<file path="config.mk">
export PLATFORM = asap7
export DESIGN_NAME = smooth_main_flat
export DESIGN_NICKNAME = d
export VERILOG_FILES = /design/src/rtl/smooth_main_if.sv /design/src/rtl/smooth_main.sv /design/src/flat_wrapper.sv
export SDC_FILE = /design/constraint.sdc
export NUM_CORES = 1
export LEC_CHECK = 0
export BUFFER_PORTS_ARGS = -buffer_cell BUFx2_ASAP7_75t_R
export CAP_MARGIN = 15
export CORE_MARGIN = 1
export CORE_UTILIZATION = 55
export CORNER = BC
export CTS_BUF_LIST = BUFx2_ASAP7_75t_R BUFx4_ASAP7_75t_R BUFx8_ASAP7_75t_R
export DETAILED_ROUTE_END_ITERATION = 6
export PLACE_DENSITY = 0.74
export SLEW_MARGIN = 30
export SYNTH_ARGS = -nofsm -noshare
export SYNTH_HDL_FRONTEND = slang
export SYNTH_SLANG_ARGS = --single-unit
</file>
<file path="constraint.sdc">
# times in ps, capacitances in fF
create_clock -name clk_sys -period 750 [get_ports clk_sys]
set_input_delay 112.5 -clock clk_sys [delete_from_list [all_inputs] [get_ports clk_sys]]
set_output_delay 112.5 -clock clk_sys [all_outputs]
set_load 1 [all_outputs]
</file>
<file path="src/rtl/smooth_main_if.sv">
// Sample stream bundle between the ADC capture, the smoothing stage and the
// hit detector. The smoothing stage takes the slave side: it consumes raw
// samples and produces the smoothed stream.
interface smooth_main_if;
  logic [15:0] ad_data;
  logic        ad_vld;
  logic [15:0] sm_data;
  logic        sm_vld;

  modport master (
    output ad_data, ad_vld,
    input  sm_data, sm_vld
  );

  modport slave (
    input  ad_data, ad_vld,
    output sm_data, sm_vld
  );
endinterface

</file>
<file path="src/rtl/smooth_main.sv">
// smooth_main: moving-average smoother over a power-of-two window.
// A ring buffer holds recent samples and a running sum tracks the window
// total. The mean (sum >> log2 W) is registered one cycle later, so a sample
// strobe leads to an output strobe two cycles on.
// Optional feature macro SM_BASELINE_EN: subtract cfg_base from the mean,
// saturating at zero. Without it cfg_base is accepted but unused.
module smooth_main #(
  parameter int DEPTH_LOG2 = 4
) (
  input  logic               clk_sys,
  input  logic               rst_n,
  smooth_main_if.slave       sm_if,
  input  logic [2:0]         cfg_win,
  input  logic [15:0]        cfg_base,
  output logic               stu_sm_ready
);

  localparam int DEPTH  = 1 << DEPTH_LOG2;
  localparam int SUM_W  = 16 + DEPTH_LOG2;
  localparam int FILL_W = DEPTH_LOG2 + 1;

  logic [15:0]           ring_buf [DEPTH];
  logic [DEPTH_LOG2-1:0] wr_ptr;
  logic [SUM_W-1:0]      sum;
  logic [FILL_W-1:0]     fill;
  logic [2:0]            win_q;
  logic                  acc_q;   // accepted sample completed a full window

  logic [2:0]            win_c;
  logic                  flush;
  logic                  accept;
  logic                  full;
  logic [FILL_W-1:0]     w_val;
  logic [FILL_W-1:0]     fill_next;
  logic [DEPTH_LOG2-1:0] rd_ptr;
  logic [15:0]           old;
  logic [SUM_W-1:0]      sum_next;
  logic [15:0]           mean;
  logic [15:0]           out_val;

  // Window clamp, flush detect and the running-sum update for this cycle.
  always_comb begin
    // NOTE: every signal gets a default first so no path can infer a latch.
    win_c     = cfg_win;
    old       = '0;
    if (int'(cfg_win) > DEPTH_LOG2) win_c = 3'(DEPTH_LOG2);
    flush     = (win_c != win_q);
    accept    = sm_if.ad_vld && !flush;
    w_val     = FILL_W'(1) << win_q;
    full      = (fill == w_val);
    // W == depth wraps to wr_ptr itself: the oldest entry, read before overwrite.
    rd_ptr    = wr_ptr - w_val[DEPTH_LOG2-1:0];
    if (full) old = ring_buf[rd_ptr];
    fill_next = full ? fill : fill + FILL_W'(1);
    sum_next  = sum + SUM_W'(sm_if.ad_data) - SUM_W'(old);
  end

  assign stu_sm_ready = full;

  // Window state: flush on a window change, otherwise absorb accepted samples.
  always_ff @(posedge clk_sys or negedge rst_n) begin
    if (!rst_n) begin
      win_q  <= '0;
      sum    <= '0;
      fill   <= '0;
      wr_ptr <= '0;
      acc_q  <= 1'b0;
    end else if (flush) begin
      // NOTE: state registers use non-blocking assignments so every flop
      // samples pre-edge values regardless of statement order.
      win_q  <= win_c;
      sum    <= '0;
      fill   <= '0;
      wr_ptr <= '0;
      acc_q  <= 1'b0;
    end else begin
      acc_q <= accept && (fill_next == w_val);
      if (accept) begin
        sum    <= sum_next;
        fill   <= fill_next;
        wr_ptr <= wr_ptr + 1'b1;
      end
    end
  end

  // Sample storage; stale entries are masked by the fill gating.
  // NOTE: the memory has no reset so it can map onto RAM; fill makes it safe.
  always_ff @(posedge clk_sys) begin
    if (accept) ring_buf[wr_ptr] <= sm_if.ad_data;
  end

  // Mean and optional baseline removal feeding the output register.
  always_comb begin
    mean    = 16'(sum >> win_q);
    out_val = mean;
`ifdef SM_BASELINE_EN
    out_val = (mean >= cfg_base) ? mean - cfg_base : 16'd0;
`endif
  end

`ifndef SM_BASELINE_EN
  logic unused_cfg_base;
  assign unused_cfg_base = ^cfg_base;
`endif

  // Output stage: one strobe per qualifying sample, data held between strobes.
  always_ff @(posedge clk_sys or negedge rst_n) begin
    if (!rst_n) begin
      sm_if.sm_data <= '0;
      sm_if.sm_vld  <= 1'b0;
    end else begin
      sm_if.sm_vld <= acc_q;
      if (acc_q) sm_if.sm_data <= out_val;
    end
  end

endmodule

</file>
<file path="src/flat_wrapper.sv">
// flat-port wrapper written by rule: the top's interface ports become plain ports
module smooth_main_flat 
#(
  parameter int DEPTH_LOG2 = 4
)
  (clk_sys, rst_n, cfg_win, cfg_base, stu_sm_ready, sm_if_ad_data, sm_if_ad_vld, sm_if_sm_data, sm_if_sm_vld);
  smooth_main_if sm_if_i ();
  input  logic clk_sys;
  input  logic rst_n;
  input  logic [2:0] cfg_win;
  input  logic [15:0] cfg_base;
  output logic stu_sm_ready;
  input wire logic [$bits(sm_if_i.ad_data)-1:0] sm_if_ad_data;
  input wire logic [$bits(sm_if_i.ad_vld)-1:0] sm_if_ad_vld;
  output wire logic [$bits(sm_if_i.sm_data)-1:0] sm_if_sm_data;
  output wire logic [$bits(sm_if_i.sm_vld)-1:0] sm_if_sm_vld;
  assign sm_if_i.ad_data = sm_if_ad_data;
  assign sm_if_i.ad_vld = sm_if_ad_vld;
  assign sm_if_sm_data = sm_if_i.sm_data;
  assign sm_if_sm_vld = sm_if_i.sm_vld;
  smooth_main #(.DEPTH_LOG2(DEPTH_LOG2)) u_core (.clk_sys(clk_sys), .rst_n(rst_n), .sm_if(sm_if_i), .cfg_win(cfg_win), .cfg_base(cfg_base), .stu_sm_ready(stu_sm_ready));
endmodule
</file>
Word-level counts from Yosys, hierarchy flattened
Memories as Yosys holds them, arrays and structs flattened. Cells that the tools add are included.

Divide/modulo/power cells: 0. Eq/ne operators: 3. Multiply operators: 0. Add/subtract/negate cells: 5. Shift-type cells: 2. Bitwise operators: 0. Reduce and logical (&&, ||, !) cells: 4. Muxes and demuxes: 12. $lt $le $gt $ge: 1.

Operators with widths (number): $mux 20 (2); $add 20x16->20 (1); $shr 20x3->16 (1); $sub 20x16->20 (1); $mux 16 (1); $mux 5 (3); $eq 5x5->1 (2); $mux 4 (2); $add 5x1->5 const B (1); $shl 1x3->5 const A (1); $add 4x1->4 const B (1); $sub 4x4->4 (1); $gt 3x3->1 const B (1); $mux 1 (3); $mux 3 (1); $ne 3x3->1 (1); $logic_and 1x1->1 (2); $reduce_bool 2->1 (1); $logic_not 1->1 (1).

Input port bits: 38. Register bits: 50. Memories kept: 1. Latch bits: 0. Bits in read-only memories: 0. RAM bits: 256.

Memories: u_core.ring_buf (depth 16, width 16, read ports 1, clocked after memory_dff 0, wr ports 1, RTL line smooth_main.sv:22) `logic [15:0] ring_buf [DEPTH];`.

Logic depth before layout (Yosys ltp)
Gate-level depths: netlist of the first run.

Depth in word-level cells: 7. Depth in mapped cells: 25. Gate-level depth less buffers: 23.

Worst setup path before layout of the first run
No wires, ideal clock.

Kind: register to register. From: register u_core.win_q[0]. To: register u_core.sum[18]. Path buffers: 4. Arrival: 634.2 ps. Library setup time: 14.6 ps. Setup slack: 101.2 ps. Stages on the path, launching flop included: 26. Cells stage by stage: DFFASRHQNx1 -> BUFx3 -> INVx2 -> BUFx2 -> AND2x2 -> FAx1 -> INVx1 -> BUFx2 -> BUFx2 -> OA211x2 -> OR3x1 -> OA211x2 -> OA21x2 -> FAx1 -> FAx1 -> INVx1 -> OAI22x1 -> OA221x2 -> AO211x2 -> NAND2x1 -> AOI221x1 -> OA31x2 -> AND4x1 -> OA21x2 -> XNOR2x2 -> AND2x2.

Longest elaborated chain between the ends: 7.

RTL lines: start, declared (RTL line smooth_main.sv:26) `logic [2:0] win_q;`; start signal, assigned (RTL line smooth_main.sv:71) `win_q <= win_c;`; $shl 1x3->5 (RTL line smooth_main.sv:49) `w_val = FILL_W'(1) << win_q;`; $sub 4x4->4 (RTL line smooth_main.sv:52) `rd_ptr = wr_ptr - w_val[DEPTH_LOG2-1:0];`; $mem_v2 16x16; $mux 16 (RTL line smooth_main.sv:53) `if (full) old = ring_buf[rd_ptr];`; $sub 20x16->20 (RTL line smooth_main.sv:55) `sum_next = sum + SUM_W'(sm_if.ad_data) - SUM_W'(old);`; $mux 20 (RTL line smooth_main.sv:78) `if (accept) begin`; $mux 20 (RTL line smooth_main.sv:68) `end else if (flush) begin`; end signal, assigned (RTL line smooth_main.sv:79) `sum <= sum_next;`; end, declared (RTL line smooth_main.sv:24) `logic [SUM_W-1:0] sum;`.

Parallel ways exist; a longest one is shown, timed or not. The select of a mux whose other input is x is not followed. A chain may end at the register's enable or synchronous reset.

Final worst setup path of the first run
From: register u_core.win_q[0]. To: register u_core.sum[17].

The elaborated chain is that of the path after synthesis.

==> impl_summary.log, run 1 <==
INFO  metric run_status = finished, final reports clean
INFO  metric grt_start_max_net_pins = 63
INFO  metric cts-hold-fix-buffers = 0
INFO  metric worstHoldPathType = reg2reg
INFO  metric clock_sinks = between 300 and 400
INFO  metric end_kind = flop
INFO  metric grt_use_total = 11.6%
INFO  metric detailroute.wirelength.m4 = 588 um
INFO  metric cp.arrival = approximately 750 ps
INFO  metric drtPass1Iterations = 5
INFO  metric route.vias.total = about 17k
INFO  metric path_class = reg2reg
INFO  metric drt_m2_wl = 1930 um
INFO  metric pwr-share-seq = about 39%
INFO  metric clk_transition_reported_paths = 13 ps
INFO  metric initialDrtViolationCount = between 300 and 400
INFO  metric die_area = about 530 um2
INFO  metric root_buffer = BUFx4_ASAP7_75t_R
INFO  metric synthesis.area = roughly 240 um2
INFO  metric floorplan.die.width = 23.1 um
INFO  metric finalCriticalPeriod = 695 ps
INFO  metric dr_wl_m3 = approximately 2600 um
INFO  metric post_route_cells_drive_above_1_share = between 30% and 40%
INFO  metric detailed_place.area = about 250 um2
INFO  metric seq_area_frac_synth = 38.3%
INFO  metric power.switching_fraction = 29.5%
INFO  metric drt_wl_total = 5220 um
INFO  metric post_synth_inst_count = between 1.5k and 2k
INFO  metric post-place-cells = approximately 2.0k
INFO  metric required = between 800 and 900 ps
INFO  metric report.power.total = ~1.7 mW
INFO  metric drt.antenna.violating_nets = 0
INFO  metric grt_pass1_vias = between 10k and 15k
INFO  metric antennaDiodeCount = 0
INFO  metric synth-warning-count = 1
INFO  metric maxClockFrequency = around 1400 MHz
INFO  metric cts.repair_timing.setup_buffer_count = 0
INFO  metric whs = 40.3 ps
INFO  metric htree_levels = 2
INFO  metric grt_setup_unrepaired = no
INFO  metric design.core.area = around 440 um2
INFO  metric grt_pass1_wl = between 7000 and 8000 um
INFO  metric grt_overflow_total = 0
INFO  metric port_buffers = 39
INFO  metric worst_clock_skew = slightly above 6 ps
INFO  metric num_rows = slightly below 80
INFO  metric drcViolationCount = 0
INFO  metric synth_async_sr_flop_share = between 10% and 20%
INFO  metric clkPwrFrac = 31.3%
INFO  metric power.combinational.fraction = between 20% and 30%
INFO  metric power_report.internal_total = approximately 1.2 mW
INFO  metric finalNetCount = about 2.0k
INFO  metric synth_area_per_cell = ~0.13 um2
INFO  metric finalHoldViolations = 0
INFO  metric top_level_ports = 56
INFO  metric ys_ff_latch = between 300 and 400
INFO  metric worst_ir_drop_on_vdd = 3070 uV
INFO  metric area_growth_syn_to_layout = 5.13%
INFO  metric power_density = between 6000 and 7000 nW/um2
INFO  metric worst-slew-pin-transition = between 150 and 200 ps
INFO  metric final_cycle_utilization_of_the_critical_path = between 90% and 100%
INFO  metric synth_simple_gate_area_share = 24.9%
INFO  metric number_of_endpoints_failing_setup_at_the_final_stage = 0
INFO  metric cts-buffers-inserted = 38
INFO  metric dieHeight = ~23 um
INFO  metric drt-vias-per-instance = around 8.0
INFO  metric synth_ff_type = DFFHQNx1_ASAP7_75t_R
INFO  metric setup_slack = roughly 55 ps
INFO  metric non_filler_instances = between 2k and 2.5k
INFO  metric placement.setup.worst_slack = 73.5 ps
INFO  metric drv.max_cap_violation_count = 0
INFO  metric clock_latency = 76 ps
INFO  metric initial_core_util = a little under three fifths
INFO  metric power_leakage = between 150 and 200 nW
INFO  metric tritoncts = built
INFO  metric layout.cell_area.non_filler = 257 um2
INFO  metric xor_and_xnor_area_share_after_synthesis = under 10%
INFO  metric mostFrequentLayoutCells = AO21x1_ASAP7_75t_R (256), DFFHQNx1_ASAP7_75t_R (256), NAND2x1_ASAP7_75t_R (206), OA21x2_ASAP7_75t_R (195), AND2x2_ASAP7_75t_R (183)
INFO  metric crit_path_max_fanout = 33
INFO  metric synth_cell_types = between 40 and 50
INFO  metric detailed_place_hpwl = roughly 3200 um
INFO  metric cts.path.max_buffers = 3
INFO  metric synth_adder_area_share = under 10%
INFO  metric route.detailed.wl_per_inst = approximately 2.5 um
INFO  metric startpoint_type = flop
INFO  metric gpl.final_weighted_congestion = around 0.6
INFO  metric drv_slew = 0
INFO  metric post-route-util = between 50% and 60%
INFO  metric quantity_of_gates_resized_following_cts = 0
INFO  metric total_switching_power = between 0.5 and 0.6 mW
INFO  metric largest_family_of_logic_cells_by_synthesized_area = compound AO/OA/AOI/OAI gates
INFO  metric synth_compound_gate_area_share = about 25%
INFO  metric tns = 0 ps
INFO  metric slew_headroom = 47.0%
-- cells by family after synthesis --
kind of cell    count (synthesis)
fa+ha+maj                      31
simple gates                  686
other cells                     1
buf+inv                       257
flops                         306
xor+xnor                       46
compound gates                604
-- synth_stat cells, types with 12 or more instances --
| master | n | area, um2 |
|---|---|---|
| AND2x2_ASAP7_75t_R | 183 | 16.0 |
| AND3x1_ASAP7_75t_R | 22 | 1.92 |
| AND4x1_ASAP7_75t_R | 16 | 1.63 |
| AO21x1_ASAP7_75t_R | 256 | 22.4 |
| AOI21x1_ASAP7_75t_R | 12 | 1.40 |
| BUFx2_ASAP7_75t_R | 148 | 10.8 |
| DFFASRHQNx1_ASAP7_75t_R | 50 | 19.0 |
| DFFHQNx1_ASAP7_75t_R | 256 | 74.6 |
| FAx1_ASAP7_75t_R | 17 | 3.47 |
| INVx1_ASAP7_75t_R | 102 | 4.46 |
| MAJx2_ASAP7_75t_R | 14 | 1.84 |
| NAND2x1_ASAP7_75t_R | 206 | 18.0 |
| NOR2x1_ASAP7_75t_R | 106 | 9.27 |
| OA211x2_ASAP7_75t_R | 108 | 12.6 |
| OA21x2_ASAP7_75t_R | 195 | 19.9 |
| OAI21x1_ASAP7_75t_R | 12 | 1.40 |
| OR2x2_ASAP7_75t_R | 35 | 3.06 |
| OR3x1_ASAP7_75t_R | 97 | 8.49 |
| XNOR2x2_ASAP7_75t_R | 19 | 3.05 |
| XOR2x2_ASAP7_75t_R | 21 | 3.37 |
-- flip-flops by register name, summed over array words and instances (netlist names) --
name                  count
u_core.ring_buf         256
u_core.sum               20
u_core.sm_if.sm_data     16
u_core.fill               5
u_core.wr_ptr             4
u_core.win_q              3
u_core.acc_q              1
u_core.sm_if.sm_vld       1
-- path summary, 6_finish.rpt --
path / from / endpoint / slack (ps) / depth (start not counted)
min in group asynchronous: rst_n / u_core.sm_if.sm_data[11] / 71 / 1
max in group asynchronous: rst_n / u_core.sum[0] / 645 / 1
setup / recovery: u_core.win_q[0] / u_core.sum[17] / 55 / 21
hold / removal: u_core.sm_if.sm_data[2] / u_core.sm_if.sm_data[2] / 40 / 1
setup reg to reg: u_core.win_q[0] / u_core.sum[17] / 55 / 21
hold reg to reg: u_core.sm_if.sm_data[2] / u_core.sm_if.sm_data[2] / 40 / 1
-- area by class of cell --
cell class | count | area, um2
clock buffers | 63 | 9.33
clock inverters | 6 | 0.744
fillers | 2278 | 181
inverters | 104 | 4.64
multi-input cells | 1367 | 135
flip-flops and latches | 306 | 93.6
well taps | 154 | 4.49
tie cells | 50 | 2.19
repair buffers | 70 | 6.90
-- power by group through the flow --
stage | clock network [mW] | logic [mW] | registers (mW)
2_1_floorplan | 0 | 0.459 | 0.691
3_3_place_gp | 0 | 0.512 | 0.696
3_5_place_dp | 0 | 0.516 | 0.696
4_1_cts | 0.547 | 0.517 | 0.678
5_1_grt | 0.569 | 0.539 | 0.680
6_report | 0.544 | 0.519 | 0.678
-- worst max-delay path, stage by stage, from the launching register on --
cell,delay (ps)
DFFASRHQNx1_ASAP7_75t_R,70
INVx2_ASAP7_75t_R,35
AND2x2_ASAP7_75t_R,28
FAx1_ASAP7_75t_R,36
BUFx6f_ASAP7_75t_R,26
INVx2_ASAP7_75t_R,31
BUFx6f_ASAP7_75t_R,30
OR3x1_ASAP7_75t_R,28
OA211x2_ASAP7_75t_R,26
OR3x1_ASAP7_75t_R,23
AO21x1_ASAP7_75t_R,22
FAx1_ASAP7_75t_R,85
OR2x2_ASAP7_75t_R,34
MAJx2_ASAP7_75t_R,22
OA21x2_ASAP7_75t_R,19
MAJx2_ASAP7_75t_R,20
MAJx2_ASAP7_75t_R,22
OA21x2_ASAP7_75t_R,18
INVx1_ASAP7_75t_R,9
NOR3x1_ASAP7_75t_R,16
OR5x1_ASAP7_75t_R,38
OAI21x1_ASAP7_75t_R,7
-- metal layers --
layer	up-vias	share of wire, %	track usage (%)
M5	2	2.5	2.23
M3	989	49	24.0
M7	-	0	0
M6	0	0	0
M1	6440	-	-
M4	117	11	2.68
M2	9444	37	27.6
Note: power is estimated with default switching activity, not from simulation.
==> run 2, diff against run 1 <==
- BUFFER_PORTS_ARGS: -buffer_cell BUFx2_ASAP7_75t_R -> unset
- DONT_BUFFER_PORTS: unset -> 1
- PLACE_DENSITY: 0.74 -> 0.73
==> run 2 against run 1 <==
  * Maximum frequency grew 3.2%
  * Total power shrank 3.0%
  * Combinational power shrank 5.4%
  * Critical path depth shrank 1
  * Sequential power is essentially flat
  * Cell count shrank 1.4%
  * Worst hold slack lost 22 ps
  * Flip-flop and latch count is the same
  * Setup slack gained 21 ps
==> impl_summary.log, run 2 (synthesized netlist as in run 1, its figures left out) <==
INFO  metric design.core.area = 438 um2 (unchanged)
INFO  metric power.combinational.fraction = 29.1% (was 29.8%)
INFO  metric globalRoutem3Util = 24.4% (was 24.0%)
INFO  metric number_of_endpoints_failing_setup_at_the_final_stage = 0 (unchanged)
INFO  metric maxClockFrequency = 1480 MHz (was 1440 MHz)
INFO  metric finalCriticalPeriod = 674 ps (was 695 ps)
INFO  metric timing.rr.start = u_core.wr_ptr[0] (was u_core.win_q[0])
INFO  metric drcViolationCount = 0 (unchanged)
INFO  metric power_report.internal_total = 1.19 mW (was 1.23 mW)
INFO  metric drt.antenna.violating_nets = 0 (unchanged)
INFO  metric htree_levels = 2 (unchanged)
INFO  metric required = 809 ps (was 808 ps)
INFO  metric root_buffer = BUFx4_ASAP7_75t_R (unchanged)
INFO  metric worst-slew-pin-transition = 159 ps (was 170 ps)
INFO  metric port_buffers = 0 (was 39)
INFO  metric clkPwrFrac = 30.8% (was 31.3%)
INFO  metric slew_headroom = 50.4% (was 47.0%)
INFO  metric finalHoldViolations = 0 (unchanged)
INFO  metric largest_register_ffs = 256 (unchanged)
INFO  metric worst_clock_skew = 6.93 ps (was 6.11 ps)
INFO  metric dieHeight = 23.1 um (unchanged)
INFO  metric cts.path.max_buffers = 3 (unchanged)
INFO  metric power_density = 6610 nW/um2 (was 6770 nW/um2)
INFO  metric gpl.final_weighted_congestion = 0.590 (was 0.598)
INFO  metric drv_slew = 0 (unchanged)
INFO  metric route.detailed.wl_per_inst = 2.50 um (was 2.46 um)
INFO  metric grt_use_total = 11.7% (was 11.6%)
INFO  metric non_filler_instances = 2091 (was 2120)
INFO  metric finalNetCount = 1962 (was 1992)
INFO  metric worst_setup_path_startpoint = u_core.wr_ptr[0] (was u_core.win_q[0])
INFO  metric cts-buffers-inserted = 38 (unchanged)
INFO  metric run_status = finished, final reports clean (unchanged)
INFO  metric reg.largest.list = u_core.ring_buf: 256 flops, u_core.sum: 20 flops, u_core.sm_if.sm_data: 16 flops (unchanged)
INFO  metric post-place-cells = 2017 (was 2047)
INFO  metric critical_path.reg2reg.endpoint = u_core.sum[18] (was u_core.sum[17])
INFO  metric worstHoldPathType = in2async (was reg2reg)
INFO  metric startpoint_type = flop (unchanged)
INFO  metric tns = 0 ps (unchanged)
INFO  metric initial_core_util = 55.9% (unchanged)
INFO  metric area_growth_syn_to_layout = 4.38% (was 5.13%)
INFO  metric tritoncts = built (unchanged)
INFO  metric end_kind = flop (unchanged)
INFO  metric route.vias.total = 16.8k (was 17.0k)
INFO  metric drv.max_cap_violation_count = 0 (unchanged)
INFO  metric drt_wl_total = 5230 um (was 5220 um)
INFO  metric total_switching_power = 0.497 mW (was 0.514 mW)
INFO  metric grt_pass1_vias = 14.9k (about the same)
INFO  metric mostFrequentLayoutCells = AO21x1_ASAP7_75t_R (256), DFFHQNx1_ASAP7_75t_R (256), NAND2x1_ASAP7_75t_R (206), OA21x2_ASAP7_75t_R (195), AND2x2_ASAP7_75t_R (183) (unchanged)
INFO  metric quantity_of_gates_resized_following_cts = 0 (unchanged)
INFO  metric grt.busiest_layer = M2 (unchanged)
INFO  metric post_route_cells_drive_above_1_share = 36.1% (was 37.4%)
INFO  metric grt_start_max_net_pins = 69 (was 63)
INFO  metric drtPass1Iterations = 4 (was 5)
INFO  metric report.power.total = 1.69 mW (was 1.74 mW)
INFO  metric top_level_ports = 56 (unchanged)
INFO  metric power_leakage = 179 nW (was 177 nW)
INFO  metric biggest_register = u_core.ring_buf (unchanged)
INFO  metric grt_setup_unrepaired = no (unchanged)
INFO  metric globalRoutem4Util = 2.62% (was 2.68%)
INFO  metric timing.reg2reg.worst_path_depth = 20 (was 21)
INFO  metric detailed_place_hpwl = 3340 um (was 3210 um)
INFO  metric cp.arrival = 732 ps (was 753 ps)
INFO  metric pwr-share-seq = 40.1% (was 38.9%)
INFO  metric clock_latency = 77 ps (was 76 ps)
INFO  metric grtUsagem2 = 27.9% (was 27.6%)
INFO  metric initialDrtViolationCount = 371 (was 397)
INFO  metric clock_sinks = 306 (unchanged)
INFO  metric worst_ir_drop_on_vdd = 3190 uV (was 3070 uV)
INFO  metric cts-hold-fix-buffers = 0 (unchanged)
INFO  metric crit_path_max_fanout = 68 (was 33)
INFO  metric drt-vias-per-instance = 8.03 (was 8.02)
INFO  metric grt_pass1_wl = 8010 um (was 7950 um)
INFO  metric grt_overflow_total = 0 (unchanged)
INFO  metric clk_transition_reported_paths = 14 ps (was 13 ps)
INFO  metric die_area = 533 um2 (unchanged)
INFO  metric num_rows = 77 (unchanged)
INFO  metric floorplan.die.width = 23.1 um (unchanged)
INFO  metric cts.repair_timing.setup_buffer_count = 0 (unchanged)
INFO  metric final_cycle_utilization_of_the_critical_path = 89.8% (was 92.7%)
INFO  metric antennaDiodeCount = 0 (unchanged)
INFO  metric drt_m2_wl = 1920 um (was 1930 um)
INFO  metric detailroute.wirelength.m4 = 596 um (was 588 um)
INFO  metric setup_slack_of_the_worst_register_to_register_path = 76 ps (was 55 ps)
INFO  metric path_class = reg2reg (unchanged)
INFO  metric end_of_the_critical_path = u_core.sum[18] (was u_core.sum[17])
INFO  metric whs = 18.6 ps (was 40.3 ps)
INFO  metric dr_wl_m3 = 2590 um (was 2570 um)
INFO  metric power.switching_fraction = 29.4% (was 29.5%)
## run 2: changes by cell type in the layout (fill, tap and decap cells not counted), moves of 2 or more
| cell | change |
|---|---|
| BUFx8_ASAP7_75t_R | -4 |
| BUFx3_ASAP7_75t_R | -3 |
| OR5x2_ASAP7_75t_R | -2 |
| INVx2_ASAP7_75t_R | +3 |
| INVx1_ASAP7_75t_R | +3 |
| BUFx6f_ASAP7_75t_R | +4 |
| BUFx10_ASAP7_75t_R | +8 |
| OR5x1_ASAP7_75t_R | +2 |
| BUFx2_ASAP7_75t_R | -40 |
## run 2: how the worst min path moves through the flow
stage                             from                       end  slack, ps  depth (start not counted)
2_1_floorplan  u_core.sm_if.sm_data[2]   u_core.sm_if.sm_data[2]         37                          1
3_3_place_gp   u_core.sm_if.sm_data[2]   u_core.sm_if.sm_data[2]         39                          1
3_5_place_dp   u_core.sm_if.sm_data[2]   u_core.sm_if.sm_data[2]         40                          1
4_1_cts                          rst_n  u_core.sm_if.sm_data[10]         16                          0
5_1_grt                          rst_n  u_core.sm_if.sm_data[11]         13                          0
6_report                         rst_n   u_core.sm_if.sm_data[6]         19                          0
## run 2: power groups by stage
stage                     sequential (mW)  combinational, mW  clock, mW
final                               0.677              0.491      0.520
after global routing                0.679              0.511      0.544
after CTS                           0.677              0.490      0.523
after detailed placement            0.696              0.488          0
after global placement              0.695              0.485          0
after floorplan                     0.691              0.459          0
## run 2: worst max-delay path, cell delays in order, from the launching register on
cell and delay, ps:
DFFASRHQNx1_ASAP7_75t_R 74, AND2x2_ASAP7_75t_R 33, FAx1_ASAP7_75t_R 55, BUFx6f_ASAP7_75t_R 32
OA211x2_ASAP7_75t_R 52, OR3x1_ASAP7_75t_R 20, OA211x2_ASAP7_75t_R 26, OA21x2_ASAP7_75t_R 20
FAx1_ASAP7_75t_R 69, FAx1_ASAP7_75t_R 37, INVx1_ASAP7_75t_R 19, OAI22x1_ASAP7_75t_R 18
OA221x2_ASAP7_75t_R 21, AO211x2_ASAP7_75t_R 20, NAND2x1_ASAP7_75t_R 12, AOI221x1_ASAP7_75t_R 17
OA31x2_ASAP7_75t_R 31, AND4x1_ASAP7_75t_R 23, OA21x2_ASAP7_75t_R 17, XNOR2x2_ASAP7_75t_R 20
AND2x2_ASAP7_75t_R 14
## run 2: cell type report
class / count / area (um2)
clock buffer: 58 / 8.56
timing repair buffer: 40 / 6.01
tap: 154 / 4.49
inverter: 104 / 4.64
sequential: 306 / 93.6
fill: 2242 / 182
multi-input combinational: 1367 / 135
clock inverter: 12 / 0.787
tie: 50 / 2.19
## run 2: through the flow
step                      setup WS (ps)  cell area [um2]  utilization, %
after floorplan                     101              247               -
after global placement              101              242            55.2
after detailed placement           94.1              245            56.0
after CTS                          89.2              255            58.2
after global routing               60.3              255            58.3
final                              76.5              255            58.3
## run 2: layer usage
layer	vias up	part of all wire (%)
M5	0	2.3
M4	123	11
M1	6381	-
M6	0	0
M2	9291	37
M3	994	50
M7	-	0
==> run 3, diff against run 2 <==
- RECOVER_POWER: unset -> 25
==> run 3 against run 2 <==
  * Core utilization about the same
  * Total power about the same
  * Setup slack got worse by 18 ps
==> impl_summary.log, run 3 (synthesized netlist as in run 1, its figures left out) <==
INFO  metric run_status = finished, final reports clean (unchanged)
INFO  metric crit_top_cell = INVx1_ASAP7_75t_R (was FAx1_ASAP7_75t_R)
INFO  metric tns = 0 ps (unchanged)
INFO  metric initialDrtViolationCount = 371 (unchanged)
INFO  metric worst-slew-pin-transition = 159 ps (about the same)
INFO  metric clock_sinks = 306 (unchanged)
INFO  metric antennaDiodeCount = 0 (unchanged)
INFO  metric dieHeight = 23.1 um (unchanged)
INFO  metric power_density = 6610 nW/um2 (about the same)
INFO  metric delay_of_the_slowest_critical_path_stage = 69 ps (was 74 ps)
INFO  metric grt_use_total = 11.7% (unchanged)
INFO  metric largest_register_ffs = 256 (unchanged)
INFO  metric cts.repair_timing.setup_buffer_count = 0 (unchanged)
INFO  metric drtPass1Iterations = 4 (unchanged)
INFO  metric dr_wl_m3 = 2590 um (about the same)
INFO  metric final.fill_count = 2245 (was 2242)
INFO  metric finalCriticalPeriod = 691 ps (was 674 ps)
INFO  metric design.core.area = 438 um2 (unchanged)
INFO  metric maxClockFrequency = 1450 MHz (was 1480 MHz)
INFO  metric grt_overflow_total = 0 (unchanged)
INFO  metric gpl.final_weighted_congestion = 0.590 (unchanged)
INFO  metric drv_slew = 0 (unchanged)
INFO  metric area_growth_syn_to_layout = 4.36% (was 4.38%)
INFO  metric grt_pass1_wl = 8010 um (unchanged)
INFO  metric cts-hold-fix-buffers = 0 (unchanged)
INFO  metric htree_levels = 2 (unchanged)
INFO  metric route.detailed.wl_per_inst = 2.50 um (unchanged)
INFO  metric detailroute.wirelength.m4 = 603 um (was 596 um)
INFO  metric num_rows = 77 (unchanged)
INFO  metric power_leakage = 179 nW (about the same)
INFO  metric timing.critical_path.cells = BUFx2 > INVx1 > OR5x1 > AND3x1 > AO21x1 > INVx1 > OA21x2 > FAx1 > FAx1 > INVx1 > OAI22x1 > OA221x2 > AO211x2 > NAND2x1 > AOI221x1 > OA31x2 > AND4x1 > OA21x2 > XNOR2x2 > AND2x2 (was AND2x2 > FAx1 > BUFx6f > OA211x2 > OR3x1 > OA211x2 > OA21x2 > FAx1 > FAx1 > INVx1 > OAI22x1 > OA221x2 > AO211x2 > NAND2x1 > AOI221x1 > OA31x2 > AND4x1 > OA21x2 > XNOR2x2 > AND2x2)
INFO  metric number_of_endpoints_failing_setup_at_the_final_stage = 0 (unchanged)
INFO  metric finalHoldViolations = 0 (unchanged)
INFO  metric path_class = reg2reg (unchanged)
INFO  metric cts.path.max_buffers = 3 (unchanged)
INFO  metric grt_setup_unrepaired = no (unchanged)
INFO  metric grt_start_max_net_pins = 69 (unchanged)
INFO  metric required = 809 ps (about the same)
INFO  metric mostFrequentLayoutCells = AO21x1_ASAP7_75t_R (256), DFFHQNx1_ASAP7_75t_R (256), NAND2x1_ASAP7_75t_R (206), OA21x2_ASAP7_75t_R (195), AND2x2_ASAP7_75t_R (183) (unchanged)
INFO  metric top_level_ports = 56 (unchanged)
INFO  metric worst_ir_drop_on_vdd = 3190 uV (about the same)
INFO  metric critical_path.slowest_cell = FAx1_ASAP7_75t_R (was DFFASRHQNx1_ASAP7_75t_R)
INFO  metric final_cycle_utilization_of_the_critical_path = 92.2% (was 89.8%)
INFO  metric quantity_of_gates_resized_following_cts = 0 (unchanged)
INFO  metric layout.cell_area.non_filler = 255 um2 (about the same)
INFO  metric bufs_and_invs_on_worst_path = 4 (was 2)
INFO  metric root_buffer = BUFx4_ASAP7_75t_R (unchanged)
INFO  metric critical-path-top-delay-family = compound AO/OA/AOI/OAI gates (unchanged)
INFO  metric finalNetCount = 1962 (unchanged)
INFO  metric clk_transition_reported_paths = 12 ps (was 14 ps)
INFO  metric port_buffers = 0 (unchanged)
INFO  metric drt_wl_total = 5230 um (unchanged)
INFO  metric biggest_register = u_core.ring_buf (unchanged)
INFO  metric grt_pass1_vias = 14.9k (unchanged)
INFO  metric floorplan.die.width = 23.1 um (unchanged)
INFO  metric drv.max_cap_violation_count = 0 (unchanged)
INFO  metric highest_layer = M5 (unchanged)
INFO  metric die_area = 533 um2 (unchanged)
INFO  metric post_route_cells_drive_above_1_share = 36.1% (unchanged)
INFO  metric initial_core_util = 55.9% (unchanged)
INFO  metric tritoncts = built (unchanged)
INFO  metric reg.largest.list = u_core.ring_buf: 256 flops, u_core.sum: 20 flops, u_core.sm_if.sm_data: 16 flops (unchanged)
INFO  metric end_kind = flop (unchanged)
INFO  metric worst_clock_skew = 6.89 ps (was 6.93 ps)
INFO  metric drt.antenna.violating_nets = 0 (unchanged)
INFO  metric drt_m2_wl = 1910 um (was 1920 um)
INFO  metric clock_latency = 77 ps (about the same)
INFO  metric startpoint_type = flop (unchanged)
INFO  metric slew_headroom = 50.5% (was 50.4%)
INFO  metric crit_path_max_fanout = 34 (was 68)
INFO  metric detailed_place_hpwl = 3340 um (unchanged)
INFO  metric detailed_place.area = 245 um2 (unchanged)
INFO  metric cts-buffers-inserted = 38 (unchanged)
INFO  metric route.vias.total = 16.8k (about the same)
INFO  metric drt-vias-per-instance = 8.02 (was 8.03)
INFO  metric drcViolationCount = 0 (unchanged)
INFO  metric cp.arrival = 750 ps (was 732 ps)
INFO  metric worstHoldPathType = in2async (unchanged)
-- run 3: changes by cell type in the layout (fill, tap and decap cells not counted) --
cell               change
BUFx2_ASAP7_75t_R      +3
BUFx3_ASAP7_75t_R      -3
-- run 3: path summary, 6_finish.rpt --
check                                        start                      end  slack, ps  depth (start not counted)
max                                u_core.win_q[1]           u_core.sum[18]         59                         20
min                                          rst_n  u_core.sm_if.sm_data[6]         19                          0
max reg2reg                        u_core.win_q[1]           u_core.sum[18]         59                         20
min reg2reg                u_core.sm_if.sm_data[2]  u_core.sm_if.sm_data[2]         40                          1
max in group asynchronous                    rst_n           u_core.sum[10]        713                          0
min in group clk_sys                    cfg_win[2]          u_core.win_q[2]         25                          0
-- run 3: stage by stage --
| stage | hold slack (ps) | std cells | setup WS (ps) | util [%] | power, mW |
|---|---|---|---|---|---|
| final | 18.6 | 2091 | 58.8 | 58.3 | 1.69 |
| after global routing | 12.8 | 2091 | 39.3 | 58.3 | 1.73 |
| after CTS | 15.7 | 2087 | 89.2 | 58.2 | 1.69 |
| after detailed placement | 39.6 | 2017 | 94.1 | 56.0 | 1.18 |
| after global placement | 38.8 | 1997 | 101 | 55.2 | 1.18 |
| after floorplan | 37.4 | 1980 | 101 | - | 1.15 |
-- run 3: layer usage --
metal  track usage, %  vias up
M7                  0        -
M6                  0        0
M5               2.10        0
M4               2.62      117
M3               24.4     1005
M2               27.9     9276
M1                  -     6381
-- run 3: layout make-up --
cell class                      instances  area (um2)  area share, %
Tie cell                               50        2.19          0.857
Tap cell                              154        4.49           1.76
Inverter                              104        4.64           1.82
Clock inverter                         12       0.787          0.308
Timing Repair Buffer                   40        5.96           2.34
Sequential cell                       306        93.6           36.7
Multi-Input combinational cell       1367         135           52.9
Clock buffer                           58        8.56           3.35
-- run 3: power breakdown --
part           internal [mW]  switching [mW]  total [mW]
logic                  0.255           0.236       0.491
registers              0.648          0.0288       0.677
clock network          0.288           0.232       0.520
